File: config.mk
export PLATFORM = ihp-sg13g2
export DESIGN_NAME = seg7_scan_decoder
export DESIGN_NICKNAME = d
export VERILOG_FILES = /design/src/rtl/seg7_pkg.sv /design/src/rtl/seg7_pattern_decode.sv /design/src/rtl/seg7_scan_decoder.sv
export SDC_FILE = /design/constraint.sdc
export NUM_CORES = 1
export LEC_CHECK = 0
export BUFFER_PORTS_ARGS = -buffer_cell sg13g2_buf_4
export CORE_UTILIZATION = 45
export DETAILED_ROUTE_END_ITERATION = 7
export GPL_TIMING_DRIVEN = 0
export HOLD_SLACK_MARGIN = 0.03
export PLACE_DENSITY = 0.61
export SLEW_MARGIN = 40
export SYNTH_ARGS = -nofsm -noshare
export SYNTH_HDL_FRONTEND = slang
export SYNTH_SLANG_ARGS = --single-unit
File: constraint.sdc
create_clock -name clk -period 1.6 [get_ports clk]
set_clock_uncertainty 0.2 [all_clocks]
set_input_delay 0.24 -clock clk [delete_from_list [all_inputs] [get_ports clk]]
set_output_delay 0.24 -clock clk [all_outputs]
set_load 0.01 [all_outputs]
File: src/rtl/seg7_pkg.sv
// rtl/seg7_pkg.sv - shared segment table, BCD codes and FSM state type for the 7-seg scan decoder
package seg7_pkg;

    // Segment order is {a,b,c,d,e,f,g}, 1 = lit
    localparam logic [6:0] SEG_0 = 7'h7E;
    localparam logic [6:0] SEG_1 = 7'h30;
    localparam logic [6:0] SEG_2 = 7'h6D;
    localparam logic [6:0] SEG_3 = 7'h79;
    localparam logic [6:0] SEG_4 = 7'h33;
    localparam logic [6:0] SEG_5 = 7'h5B;
    localparam logic [6:0] SEG_6 = 7'h5F;
    localparam logic [6:0] SEG_7 = 7'h70;
    localparam logic [6:0] SEG_8 = 7'h7F;
    localparam logic [6:0] SEG_9 = 7'h7B;

    localparam logic [3:0] BCD_ERR   = 4'hE;
    localparam logic [3:0] BCD_BLANK = 4'hF;

    typedef enum logic [1:0] {
        S_WAIT  = 2'd0,
        S_COUNT = 2'd1,
        S_HOLD  = 2'd2
    } state_e;

endpackage

File: src/rtl/seg7_pattern_decode.sv
// rtl/seg7_pattern_decode.sv - combinational segment pattern to BCD decode
// SEG7_BLANK_EN: all-dark pattern decodes to BCD_BLANK as a valid digit.
module seg7_pattern_decode
    import seg7_pkg::*;
(
    input  logic [6:0] seg,
    output logic       valid,
    output logic [3:0] bcd
);

    always_comb begin
        valid = 1'b1;
        bcd   = BCD_ERR;
        case (seg)
            SEG_0:   bcd = 4'd0;
            SEG_1:   bcd = 4'd1;
            SEG_2:   bcd = 4'd2;
            SEG_3:   bcd = 4'd3;
            SEG_4:   bcd = 4'd4;
            SEG_5:   bcd = 4'd5;
            SEG_6:   bcd = 4'd6;
            SEG_7:   bcd = 4'd7;
            SEG_8:   bcd = 4'd8;
            SEG_9:   bcd = 4'd9;
`ifdef SEG7_BLANK_EN
            7'h00:   bcd = BCD_BLANK;
`endif
            default: begin
                valid = 1'b0;
                bcd   = BCD_ERR;
            end
        endcase
    end

endmodule

File: src/rtl/seg7_scan_decoder.sv
// rtl/seg7_scan_decoder.sv - recovers BCD frames from a scanned multiplexed 7-seg bus
// SEG7_BLANK_EN (in seg7_pattern_decode): blank digits are captured without pat_err.
module seg7_scan_decoder
    import seg7_pkg::*;
#(
    parameter int N_DIGITS       = 4,
    parameter int STABLE_CYCLES  = 8,
    parameter int TIMEOUT_CYCLES = 65536
) (
    input  logic                  clk,
    input  logic                  rst_n,
    input  logic [6:0]            seg_in,
    input  logic [N_DIGITS-1:0]   dig_sel,
    output logic [4*N_DIGITS-1:0] bcd_out,
    output logic                  frame_valid,
    output logic                  pat_err,
    output logic                  link_ok
);

    localparam int CNT_W = $clog2(STABLE_CYCLES + 1);
    localparam int TO_W  = (TIMEOUT_CYCLES > 2) ? $clog2(TIMEOUT_CYCLES) : 1;
    localparam logic [CNT_W-1:0] CNT_LAST = CNT_W'(STABLE_CYCLES - 1);
    localparam logic [CNT_W-1:0] CNT_FULL = CNT_W'(STABLE_CYCLES);
    localparam logic [TO_W-1:0]  TO_LAST  = TO_W'(TIMEOUT_CYCLES - 1);

    logic [6:0]            seg_meta_q, seg_sync_q;
    logic [N_DIGITS-1:0]   sel_meta_q, sel_sync_q;
    state_e                state_q, state_d;
    logic [CNT_W-1:0]      cnt_q, cnt_d;
    logic [6:0]            ref_seg_q, ref_seg_d;
    logic [N_DIGITS-1:0]   ref_sel_q, ref_sel_d;
    logic [4*N_DIGITS-1:0] digits_q, digits_d;
    logic [N_DIGITS-1:0]   seen_q, seen_d;
    logic [4*N_DIGITS-1:0] bcd_q, bcd_d;
    logic                  fv_q, fv_d;
    logic                  perr_q, perr_d;
    logic [TO_W-1:0]       to_q, to_d;
    logic                  link_q, link_d;

    logic                  dec_valid;
    logic [3:0]            dec_bcd;
    logic                  same, sel_onehot, capture, publish;

    seg7_pattern_decode u_decode (
        .seg   (seg_sync_q),
        .valid (dec_valid),
        .bcd   (dec_bcd)
    );

    assign same       = (seg_sync_q == ref_seg_q) && (sel_sync_q == ref_sel_q);
    assign sel_onehot = (sel_sync_q != '0) && ((sel_sync_q & (sel_sync_q - 1'b1)) == '0);
    assign publish    = &seen_q;

    always_comb begin
        state_d   = state_q;
        cnt_d     = cnt_q;
        ref_seg_d = ref_seg_q;
        ref_sel_d = ref_sel_q;
        capture   = 1'b0;
        case (state_q)
            S_WAIT: begin
                if (sel_onehot) begin
                    state_d   = S_COUNT;
                    cnt_d     = CNT_W'(1);
                    ref_seg_d = seg_sync_q;
                    ref_sel_d = sel_sync_q;
                end
            end
            S_COUNT: begin
                if (same) begin
                    if (cnt_q == CNT_LAST) begin
                        capture = 1'b1;
                        state_d = S_HOLD;
                        cnt_d   = CNT_FULL;
                    end else begin
                        cnt_d = cnt_q + 1'b1;
                    end
                end else if (sel_onehot) begin
                    cnt_d     = CNT_W'(1);
                    ref_seg_d = seg_sync_q;
                    ref_sel_d = sel_sync_q;
                end else begin
                    state_d = S_WAIT;
                    cnt_d   = '0;
                end
            end
            S_HOLD: begin
                // One capture per dwell; any change must go back through S_WAIT
                if (!same) begin
                    state_d = S_WAIT;
                    cnt_d   = '0;
                end
            end
            default: begin
                state_d = S_WAIT;
                cnt_d   = '0;
            end
        endcase
    end

    always_comb begin
        digits_d = digits_q;
        seen_d   = publish ? '0 : seen_q;
        bcd_d    = bcd_q;
        fv_d     = 1'b0;
        perr_d   = 1'b0;
        to_d     = to_q;
        link_d   = link_q;
        if (publish) begin
            bcd_d = digits_q;
            fv_d  = 1'b1;
        end
        // A capture on the publish cycle lands in the freshly cleared mask
        if (capture) begin
            perr_d = !dec_valid;
            for (int i = 0; i < N_DIGITS; i++) begin
                if (ref_sel_q[i]) begin
                    digits_d[4*i +: 4] = dec_bcd;
                    seen_d[i]          = 1'b1;
                end
            end
        end
        if (publish) begin
            to_d   = '0;
            link_d = 1'b1;
        end else if (to_q == TO_LAST) begin
            link_d = 1'b0;
        end else begin
            to_d = to_q + 1'b1;
        end
    end

    always_ff @(posedge clk or negedge rst_n) begin
        if (!rst_n) begin
            seg_meta_q <= '0;
            seg_sync_q <= '0;
            sel_meta_q <= '0;
            sel_sync_q <= '0;
            state_q    <= S_WAIT;
            cnt_q      <= '0;
            ref_seg_q  <= '0;
            ref_sel_q  <= '0;
            digits_q   <= '0;
            seen_q     <= '0;
            bcd_q      <= '0;
            fv_q       <= 1'b0;
            perr_q     <= 1'b0;
            to_q       <= '0;
            link_q     <= 1'b0;
        end else begin
            seg_meta_q <= seg_in;
            seg_sync_q <= seg_meta_q;
            sel_meta_q <= dig_sel;
            sel_sync_q <= sel_meta_q;
            state_q    <= state_d;
            cnt_q      <= cnt_d;
            ref_seg_q  <= ref_seg_d;
            ref_sel_q  <= ref_sel_d;
            digits_q   <= digits_d;
            seen_q     <= seen_d;
            bcd_q      <= bcd_d;
            fv_q       <= fv_d;
            perr_q     <= perr_d;
            to_q       <= to_d;
            link_q     <= link_d;
        end
    end

    assign bcd_out     = bcd_q;
    assign frame_valid = fv_q;
    assign pat_err     = perr_q;
    assign link_ok     = link_q;

endmodule

==> results_dict.tcl, run 1 <==
set metrics [dict create \
    ys_ff_latch 94 \
    status "finished, violations left" \
    min_path_cells 2 \
    ant_nets 0 \
    drc_errors 0 \
    grt_max_degree 17 \
    crit_fanout 8 \
    min_to "digits_q[1]" \
    cts-root-buf "buf_4" \
    critPathKind "reg -> reg" \
    tapCellCount 0 \
    place_congestion 0.467 \
    grt_pass1_wl_mm 17.6 \
    start_util_pct 45.9 \
    crit_path_start_kind "register" \
    clock_path_buffers 2 \
    tns_ns 0 \
    syn-num-nets 339 \
    drv_cap 0 \
    r2r_end "ref_seg_q[4]" \
    clock_power_share_pct 26.9 \
    powerDensity_nw_per_um2 547 \
    worst_slack_ns 0.0332 \
    cts.sinks 94 \
    die-area_um2 26200 \
    yosysWarnings 1 \
    synth_area_um2 7230 \
    die_y_um 162 \
    synth_area_leaders "dfrbpq_1 64%, mux2_1 10%, o21ai_1 3.0%" \
    detail_route.vias_per_cell 6.18 \
    setup_viol 0 \
    p_leak_nw 496 \
    drt_iter0_markers 100 \
    dr_wl_metal4_um 231 \
    routed-wl-metal3_mm 5.11 \
    n_antenna_cell 0 \
    synth-seq-area-share_pct 63.7 \
    power_frac_seq_pct 68.0 \
    r2r-start "seg_sync_q[3]" \
    core_area_um2 15700 \
    synthCells 326 \
    dr.pass1.iters 4 \
    fin_crit_ns 1.57 \
    drv_slew 0 \
    cts_tree "built" \
    cts_buffers 17 \
    fin_crit_sh_pct 97.9 \
    combPwrFrac_pct 5.0 \
    violations "max-fanout violations" \
    min_path_type "reg -> reg" \
    area_growth_pct 23.1 \
    dpl_cell_area_um2 7860 \
    arrival_ns 1.58 \
    die_x_um 162 \
    final_cell_area_um2 8900 \
    min_from "digits_q[1]" \
    worstMarginPinSlew_ns 0.248 \
    nets 455 \
    hold_viol_final 0 \
    cp-end-kind "register" \
    post_drt_wl_per_cell_um 24.9 \
    synth_top_cell_by_area "dfrbpq_1" \
    net-switching-power_mw 0.708 \
    fmax_ghz 0.638 \
    nFillCells 789 \
    antenna_found_initial 0 \
    drive_above_1_share_pct 15.8 \
    syn_area_per_cell_um2 22.2 \
    portBuffers 31 \
    drv_fanout 1 \
    dp_slack_ns -0.324 \
    sw_frac_of_total_pct 14.5 \
    p_int_mw 4.16 \
    yosys.area.top_type_share_pct 63.7 \
    htreeDepth 4 \
    io_pins 32 \
    post-dp-hpwl_mm 7.71 \
    overflow 0 \
    wirelength_mm 11.0 \
    rrSetupSlack_ns 0.03 \
    synth.distinct_cells 29 \
    slew_headroom_pct 90.1 \
    rsz0062_at_grt "yes" \
    grt_pass1_vias 2849 \
    worstPathRequired_ns 1.62 \
    grt_use_total_pct 5.92 \
    clk_pin_slew_worst_paths_ns 0.03 \
    clk_latency_ns 0.34 \
    rows 33 \
    ff2ff_path_depth 10 \
    metal2_length_mm 5.65 \
    routed-via-count 2730 \
    max-vdd-ir-drop_v 0.0142 \
]
## area by class of cell
type,instances,area [µm²],share of cell area [%]
plain buffers,8,109,1.22
clock buffers,17,392,4.40
clock inverters,2,10.9,0.122
inverters,16,87.1,0.978
multi-input cells,208,2460,27.7
flip-flops and latches,94,4610,51.8
repair buffers,97,1230,13.9
## how the worst max path moves through the flow
stage | startpoint | endpoint | slack [ns]
6_report | seg_sync_q[3] | ref_seg_q[4] | 0.03
5_1_grt | seg_sync_q[3] | ref_sel_q[1] | -0.06
4_1_cts | seg_sync_q[5] | digits_q[15] | 0.006
3_5_place_dp | seg_sync_q[3] | ref_seg_q[4] | -0.32
3_3_place_gp | state_q[0] | digits_q[4] | -0.09
2_1_floorplan | seg_sync_q[3] | ref_seg_q[0] | 0.16
## state kept, by name, indices dropped and copies added, names as in the netlist
signal,flops
ref_sel_q,4
ref_seg_q,7
pat_err,1
sel_meta_q,4
to_q,16
seg_sync_q,7
seg_meta_q,7
link_ok,1
seen_q,4
state_q,2
bcd_out,16
frame_valid,1
digits_q,16
cnt_q,4
sel_sync_q,4
## metal layers
metal	part of all wire, %	track usage (%)	up-vias
Metal5	0	0	-
Metal4	2.1	0.174	0
Metal3	47	9.72	59
Metal2	51	14.3	1226
Metal1	-	-	1445
## power groups by stage
stage / registers [mW] / clock network [mW] / logic [mW]
global placement: 3.34 / 0 / 0.176
finish: 3.31 / 1.31 / 0.245
CTS: 3.31 / 1.35 / 0.231
detailed placement: 3.34 / 0 / 0.193
global route: 3.32 / 1.43 / 0.267
floorplan: 3.33 / 0 / 0.120
## cells in the mapped netlist
cell type and number:
dfrbpq_1 94, inv_1 16, nand3_1 15, buf_1 4, nand3b_1 3, buf_2 2
nor3_1 8, nor3_2 1, nor2b_1 11, mux2_1 41, a221oi_1 2, or2_1 1
or3_1 1, nor4_1 3, and4_1 4, nand2_1 13, and3_1 3, nor4_2 3
xnor2_1 7, a21o_1 2, o21ai_1 24, nor2_1 23, a21oi_1 8, xor2_1 14
and2_1 5, nand2b_1 5, nand4_1 7, a22oi_1 4, buf_8 2
## cell families (layout without fill, tap and decap cells)
group | count (synthesis) | count (layout) | synth area share (%)
and+or+nand+nor | 106 | 106 | 13.9
buffers and inverters | 24 | 140 | 2.51
muxes | 41 | 41 | 10.3
xor gates and xnor gates | 21 | 21 | 4.22
DFF | 94 | 94 | 63.7
AOI/OAI and AO/OA | 40 | 40 | 5.37
## layout by cell type (no fill, tap or decap), types with 8 or more instances in the layout
| cell | synthesis | layout |
|---|---|---|
| buf_8 | 2 | 21 |
| buf_1 | 4 | 38 |
| dfrbpq_1 | 94 | 92 |
| nand3_1 | 15 | 15 |
| nor2b_1 | 11 | 11 |
| o21ai_1 | 24 | 24 |
| dlygate4sd3_1 | 0 | 22 |
| nor2_1 | 23 | 23 |
| xor2_1 | 14 | 14 |
| mux2_1 | 41 | 41 |
| inv_1 | 16 | 18 |
| nand2_1 | 13 | 13 |
| a21oi_1 | 8 | 8 |
| buf_4 | 0 | 36 |
## repair_timing
item                                    4_1_cts  5_1_grt
endpoints found under the hold margin        22        0
cloned                                        0        0
pin swaps                                     6        7
resized for setup                             6       12
endpoints found under the setup margin       35       41
hold buffers                                 22        0
setup buffers                                 6       13
## per-stage QoR
| stage | hold WS (ns) | std cells | total power [mW] | util, % |
|---|---|---|---|---|
| after detailed placement | -0.0155 | 382 | 3.53 | 49.9 |
| after floorplan | -0.0164 | 326 | 3.45 | - |
| after CTS | 0.0961 | 429 | 4.89 | 55.4 |
| final | 0.0919 | 442 | 4.87 | 56.5 |
| after global placement | -0.0156 | 357 | 3.52 | 48.8 |
| after global routing | 0.108 | 442 | 5.02 | 56.5 |
## worst max-delay path: stages, from the launching register on
cell and delay (ns):
dfrbpq_1 0.18, buf_8 0.08, buf_16 0.07, xor2_1 0.10
nor4_2 0.17, buf_1 0.11, nand4_1 0.12, nand3_1 0.08
buf_2 0.10, buf_8 0.09, mux2_1 0.15
Note: power is estimated with default switching activity, not from simulation.
==> run 2, diff against run 1 <==
Settings changed: CORE_MARGIN set to 30.
==> run 2 against run 1 <==
Effect of this change:
- the run still ends with max-fanout violations unresolved
- final area shrank 0.63%
- clock-buffer cell count is the same
- sequential power is essentially flat
- combinational power is essentially flat
- die area grew 33%
- critical endpoint unchanged
- largest cell class unchanged
==> results_dict.tcl, run 2 (same netlist as run 1, synthesis figures left out) <==
set metrics [dict create \
    status "finished, violations left" \
    violations "max-fanout violations" \
    cts_tree "built" \
    grt_pass1_vias 2992 \
    post-dp-hpwl_mm 8.00 \
    crit_path_start_kind "register" \
    p_int_mw 4.16 \
    cp_slowest_stage_delay_ns 0.20 \
    dr.pass1.iters 4 \
    worstPathRequired_ns 1.62 \
    sw_frac_of_total_pct 14.8 \
    crit_path_end "ref_seg_q[4]" \
    place_congestion 0.493 \
    portBuffers 31 \
    rows 33 \
    final_common_cell "dfrbpq_1" \
    most-common-layout-cells "90 x dfrbpq_1, 41 x mux2_1, 36 x buf_4" \
    grt_use_total_pct 4.64 \
    crit_path_top_delay_cell "dfrbpq_2" \
    min_path_type "reg -> reg" \
    nets 447 \
    cp-end-kind "register" \
    detail_route.vias_per_cell 6.18 \
    r2r_end "ref_seg_q[4]" \
    critPathLaunch "seg_sync_q[3]" \
    start_util_pct 45.9 \
    post-route-util_pct 56.2 \
    core_area_um2 15700 \
    min_path_cells 2 \
    fin_crit_ns 1.56 \
    worstMarginPinSlew_ns 0.283 \
    clock_power_share_pct 27.1 \
    grt_max_degree 17 \
    path_cells "buf_16 > xor2_1 > nor4_2 > buf_1 > nand4_1 > nand3_1 > buf_2 > buf_8 > mux2_1" \
    report.power.total_mw 4.88 \
    drv_slew 0 \
    powerDensity_nw_per_um2 551 \
    dp_slack_ns -0.325 \
    combPwrFrac_pct 5.0 \
    wirelength_mm 11.1 \
    worst_slack_ns 0.0393 \
    overflow 0 \
    drt_iter0_markers 115 \
    area_growth_pct 22.4 \
    p_leak_nw 497 \
    n_antenna_cell 0 \
    cts.sinks 94 \
    ant_nets 0 \
    routed-via-count 2682 \
    cp_num_cells 9 \
    die-area_um2 34900 \
    die_x_um 187 \
    critPathKind "reg -> reg" \
    path_buf_inv 4 \
    fin_crit_sh_pct 97.5 \
    ff2ff_path_depth 9 \
    r2r-start "seg_sync_q[3]" \
    clock_path_buffers 2 \
    drc_errors 0 \
    rsz0062_at_grt "yes" \
    tapCellCount 0 \
    drive_above_1_share_pct 16.8 \
    io_pins 32 \
    rrSetupSlack_ns 0.04 \
    crit_fanout 8 \
    critical_path.top_delay_family "buffers and inverters" \
    drv_cap 0 \
    power_frac_seq_pct 67.9 \
    post_drt_wl_per_cell_um 25.7 \
    clk_pin_slew_worst_paths_ns 0.03 \
    fmax_ghz 0.641 \
    htreeDepth 4 \
    grt_pass1_wl_mm 18.2 \
    cts_buffers 17 \
    drv_fanout 1 \
    net-switching-power_mw 0.720 \
    antenna_found_initial 0 \
    clk_latency_ns 0.33 \
    arrival_ns 1.58 \
    hold_viol_final 0 \
    nFillCells 797 \
    setup_viol 0 \
    die_y_um 187 \
    max-vdd-ir-drop_v 0.0113 \
    cts-root-buf "buf_4" \
    slew_headroom_pct 88.7 \
]
-- run 2: power groups by stage --
stage	Sequential (mW)	Clock, mW	Combinational (mW)
6_report	3.31	1.32	0.245
5_1_grt	3.32	1.43	0.264
4_1_cts	3.31	1.36	0.233
3_5_place_dp	3.34	0	0.191
3_3_place_gp	3.34	0	0.177
2_1_floorplan	3.33	0	0.120
-- run 2: worst min path at each step --
stage | end | from | slack, ns
CTS | digits_q[9] | digits_q[9] | 0.1
global route | digits_q[9] | digits_q[9] | 0.11
global placement | seg_sync_q[3] | seg_meta_q[3] | -0.02
floorplan | seg_sync_q[0] | seg_meta_q[0] | -0.02
detailed placement | sel_sync_q[0] | sel_meta_q[0] | -0.02
finish | digits_q[5] | digits_q[5] | 0.1
-- run 2: repair_timing --
item,4_1_cts,5_1_grt
setup buffers,10,3
setup endpoints to repair,35,36
pin swaps,6,5
hold buffers,22,0
resized for setup,6,15
hold endpoints to repair,22,0
-- run 2: layer usage --
| layer | global-route usage [%] | up-vias | routed length [µm] |
|---|---|---|---|
| Metal1 | - | 1431 | - |
| Metal3 | 8.01 | 29 | 5300 |
| Metal2 | 10.8 | 1222 | 5720 |
| Metal4 | 0 | 0 | 128 |
| Metal5 | 0 | - | 0 |
-- run 2: layout make-up --
type	count	area (µm²)	share of cell area, %
sequential	94	4610	52.1
multi-input combinational	208	2480	28.0
timing repair buffer	90	1200	13.5
clock buffer	17	392	4.43
inverter	16	87.1	0.984
buffer	7	70.8	0.800
clock inverter	2	10.9	0.123
-- run 2: worst register-to-register path, stage by stage, from the launching register on --
cell and delay, ns:
dfrbpq_2 0.20, buf_16 0.08, xor2_1 0.10, nor4_2 0.17
buf_1 0.12, nand4_1 0.11, nand3_1 0.09, buf_2 0.11
buf_8 0.09, mux2_1 0.16
-- run 2: metrics by stage --
step | cells | area, µm² | hold slack (ns) | setup TNS (ns)
after floorplan | 326 | 7230 | -0.0164 | 0
after global placement | 357 | 7680 | -0.0157 | -1.30
after detailed placement | 381 | 7850 | -0.0158 | -6.04
after CTS | 432 | 8740 | 0.0981 | 0
after global routing | 434 | 8850 | 0.113 | -0.228
final | 434 | 8850 | 0.0968 | 0
==> run 3, diff against run 2 <==
Settings changed: CORE_UTILIZATION 45 to 40, PLACE_DENSITY 0.61 to 0.55.
==> run 3 against run 2 <==
Effect of this change:
- the run still ends with max-fanout violations unresolved
- register-to-register slack improved by 0.06 ns
- die area up 8.4%
- flip-flop and latch count is the same
- first-iteration DRC count down 10%
- final area is 0.18% higher
- fmax grew 3.8%
- core utilization shrank 6.2 points
- via count shrank 1.4%
- critical endpoint is now digits_q[7]
==> results_dict.tcl, run 3 (same netlist as run 1, synthesis figures left out) <==
set metrics [dict create \
    status "finished, violations left" \
    violations "max-fanout violations" \
    io_pins 32 \
    crit_fanout 8 \
    htreeDepth 4 \
    powerDensity_nw_per_um2 548 \
    clk_latency_ns 0.33 \
    drive_above_1_share_pct 16.9 \
    r2r-start "cnt_q[0]" \
    hold_viol_final 0 \
    max-vdd-ir-drop_v 0.00927 \
    nets 456 \
    drv_fanout 1 \
    setup_viol 0 \
    post-place-cells 381 \
    cts_tree "built" \
    drc_errors 0 \
    drt_iter0_markers 103 \
    grt_util_metal2_pct 9.19 \
    rows 35 \
    metal4_usage_pct 0.0804 \
    arrival_ns 1.52 \
    fmax_ghz 0.665 \
    die_y_um 194 \
    post-dp-hpwl_mm 7.95 \
    grt_max_degree 17 \
    portBuffers 31 \
    p_leak_nw 614 \
    die_x_um 194 \
    dr.pass1.iters 4 \
    post-route-util_pct 50.0 \
    critPathKind "reg -> reg" \
    min_path_cells 2 \
    crit_path_start_kind "register" \
    crit_path_end "digits_q[7]" \
    place_congestion 0.488 \
    antenna_found_initial 0 \
    detail_route.vias_per_cell 5.97 \
    slew_headroom_pct 89.5 \
    post_drt_wl_per_cell_um 25.0 \
    grt_use_metal3_pct 7.17 \
    rsz0062_at_grt "yes" \
    most-common-layout-cells "88 x dfrbpq_1, 41 x mux2_1, 39 x buf_1" \
    ant_nets 0 \
    start_util_pct 40.8 \
    n_antenna_cell 0 \
    top_usage_layer "Metal2" \
    grt_pass1_vias 2870 \
    report.power.total_mw 4.85 \
    cts_buffers 17 \
    die-area_um2 37800 \
    final_common_cell "dfrbpq_1" \
    cts.sinks 94 \
    drv_cap 0 \
    r2r_end "digits_q[7]" \
    drv_slew 0 \
    routed-via-count 2644 \
    rrSetupSlack_ns 0.1 \
    wirelength_mm 11.1 \
    ff2ff_path_depth 6 \
    grt_use_total_pct 4.06 \
    clk_pin_slew_worst_paths_ns 0.03 \
    cts-root-buf "buf_4" \
    critPathLaunch "cnt_q[0]" \
    min_path_type "reg -> reg" \
    fin_crit_sh_pct 94.0 \
    worstMarginPinSlew_ns 0.262 \
    core_area_um2 17700 \
    clock_path_buffers 2 \
    tapCellCount 0 \
    layoutNonFillerInstCount 443 \
    area_growth_pct 22.6 \
    grt_pass1_wl_mm 17.8 \
    fin_crit_ns 1.50 \
    cp-end-kind "register" \
    worstPathRequired_ns 1.62 \
    overflow 0 \
]
[run 3: cell types whose count changed in the layout (fill, tap and decap cells not counted)]
cell	delta
buf_16	-1
nor2b_2	-1
buf_1	+8
buf_2	+3
nor2b_1	+1
dfrbpq_2	+2
buf_8	-1
dfrbpq_1	-2
[run 3: what timing repair did]
action	in CTS	in global routing
resized for setup	6	13
hold buffers	22	0
endpoints found under the setup margin	36	40
pin swaps	6	7
setup buffers	13	10
endpoints found under the hold margin	22	0
[run 3: metrics by stage]
stage | hold slack, ns | setup WS [ns] | setup TNS [ns] | area (µm²)
6_report | 0.0976 | 0.0959 | 0 | 8860
3_5_place_dp | -0.0158 | -0.358 | -6.54 | 7850
2_1_floorplan | -0.0164 | 0.156 | 0 | 7230
3_3_place_gp | -0.0160 | -0.0972 | -1.47 | 7680
4_1_cts | 0.0957 | 0.0184 | 0 | 8760
5_1_grt | 0.115 | -0.0126 | -0.0255 | 8860
[run 3: per-layer routing]
| metal | wire, µm | up-vias |
|---|---|---|
| Metal4 | 120 | 0 |
| Metal5 | 0 | - |
| Metal2 | 5680 | 1179 |
| Metal1 | - | 1449 |
| Metal3 | 5270 | 16 |
[run 3: area by class of cell]
class,count,area [µm²]
clock buffers,17,392
repair buffers,99,1210
clock inverters,2,10.9
fillers,976,8850
flip-flops and latches,94,4620
plain buffers,7,70.8
inverters,16,87.1
multi-input cells,208,2470
[run 3: critical path, stage by stage, from the launching register on]
cell      delay [ns]
dfrbpq_1        0.24
nand3_1         0.19
nor4_2          0.23
buf_2           0.17
nand3_1         0.11
buf_4           0.12
mux2_1          0.13
[run 3: how the worst min path moves through the flow]
stage | from | to | slack [ns]
floorplan | seg_meta_q[0] | seg_sync_q[0] | -0.02
global placement | sel_meta_q[0] | sel_sync_q[0] | -0.02
detailed placement | seg_meta_q[2] | seg_sync_q[2] | -0.02
CTS | digits_q[1] | digits_q[1] | 0.1
global route | digits_q[13] | digits_q[13] | 0.11
finish | digits_q[9] | digits_q[9] | 0.1
[run 3: where the power goes]
| group | switching (mW) | internal, mW |
|---|---|---|
| clock | 0.547 | 0.757 |
| sequential | 0.0543 | 3.26 |
| combinational | 0.0972 | 0.140 |
| total | 0.698 | 4.16 |
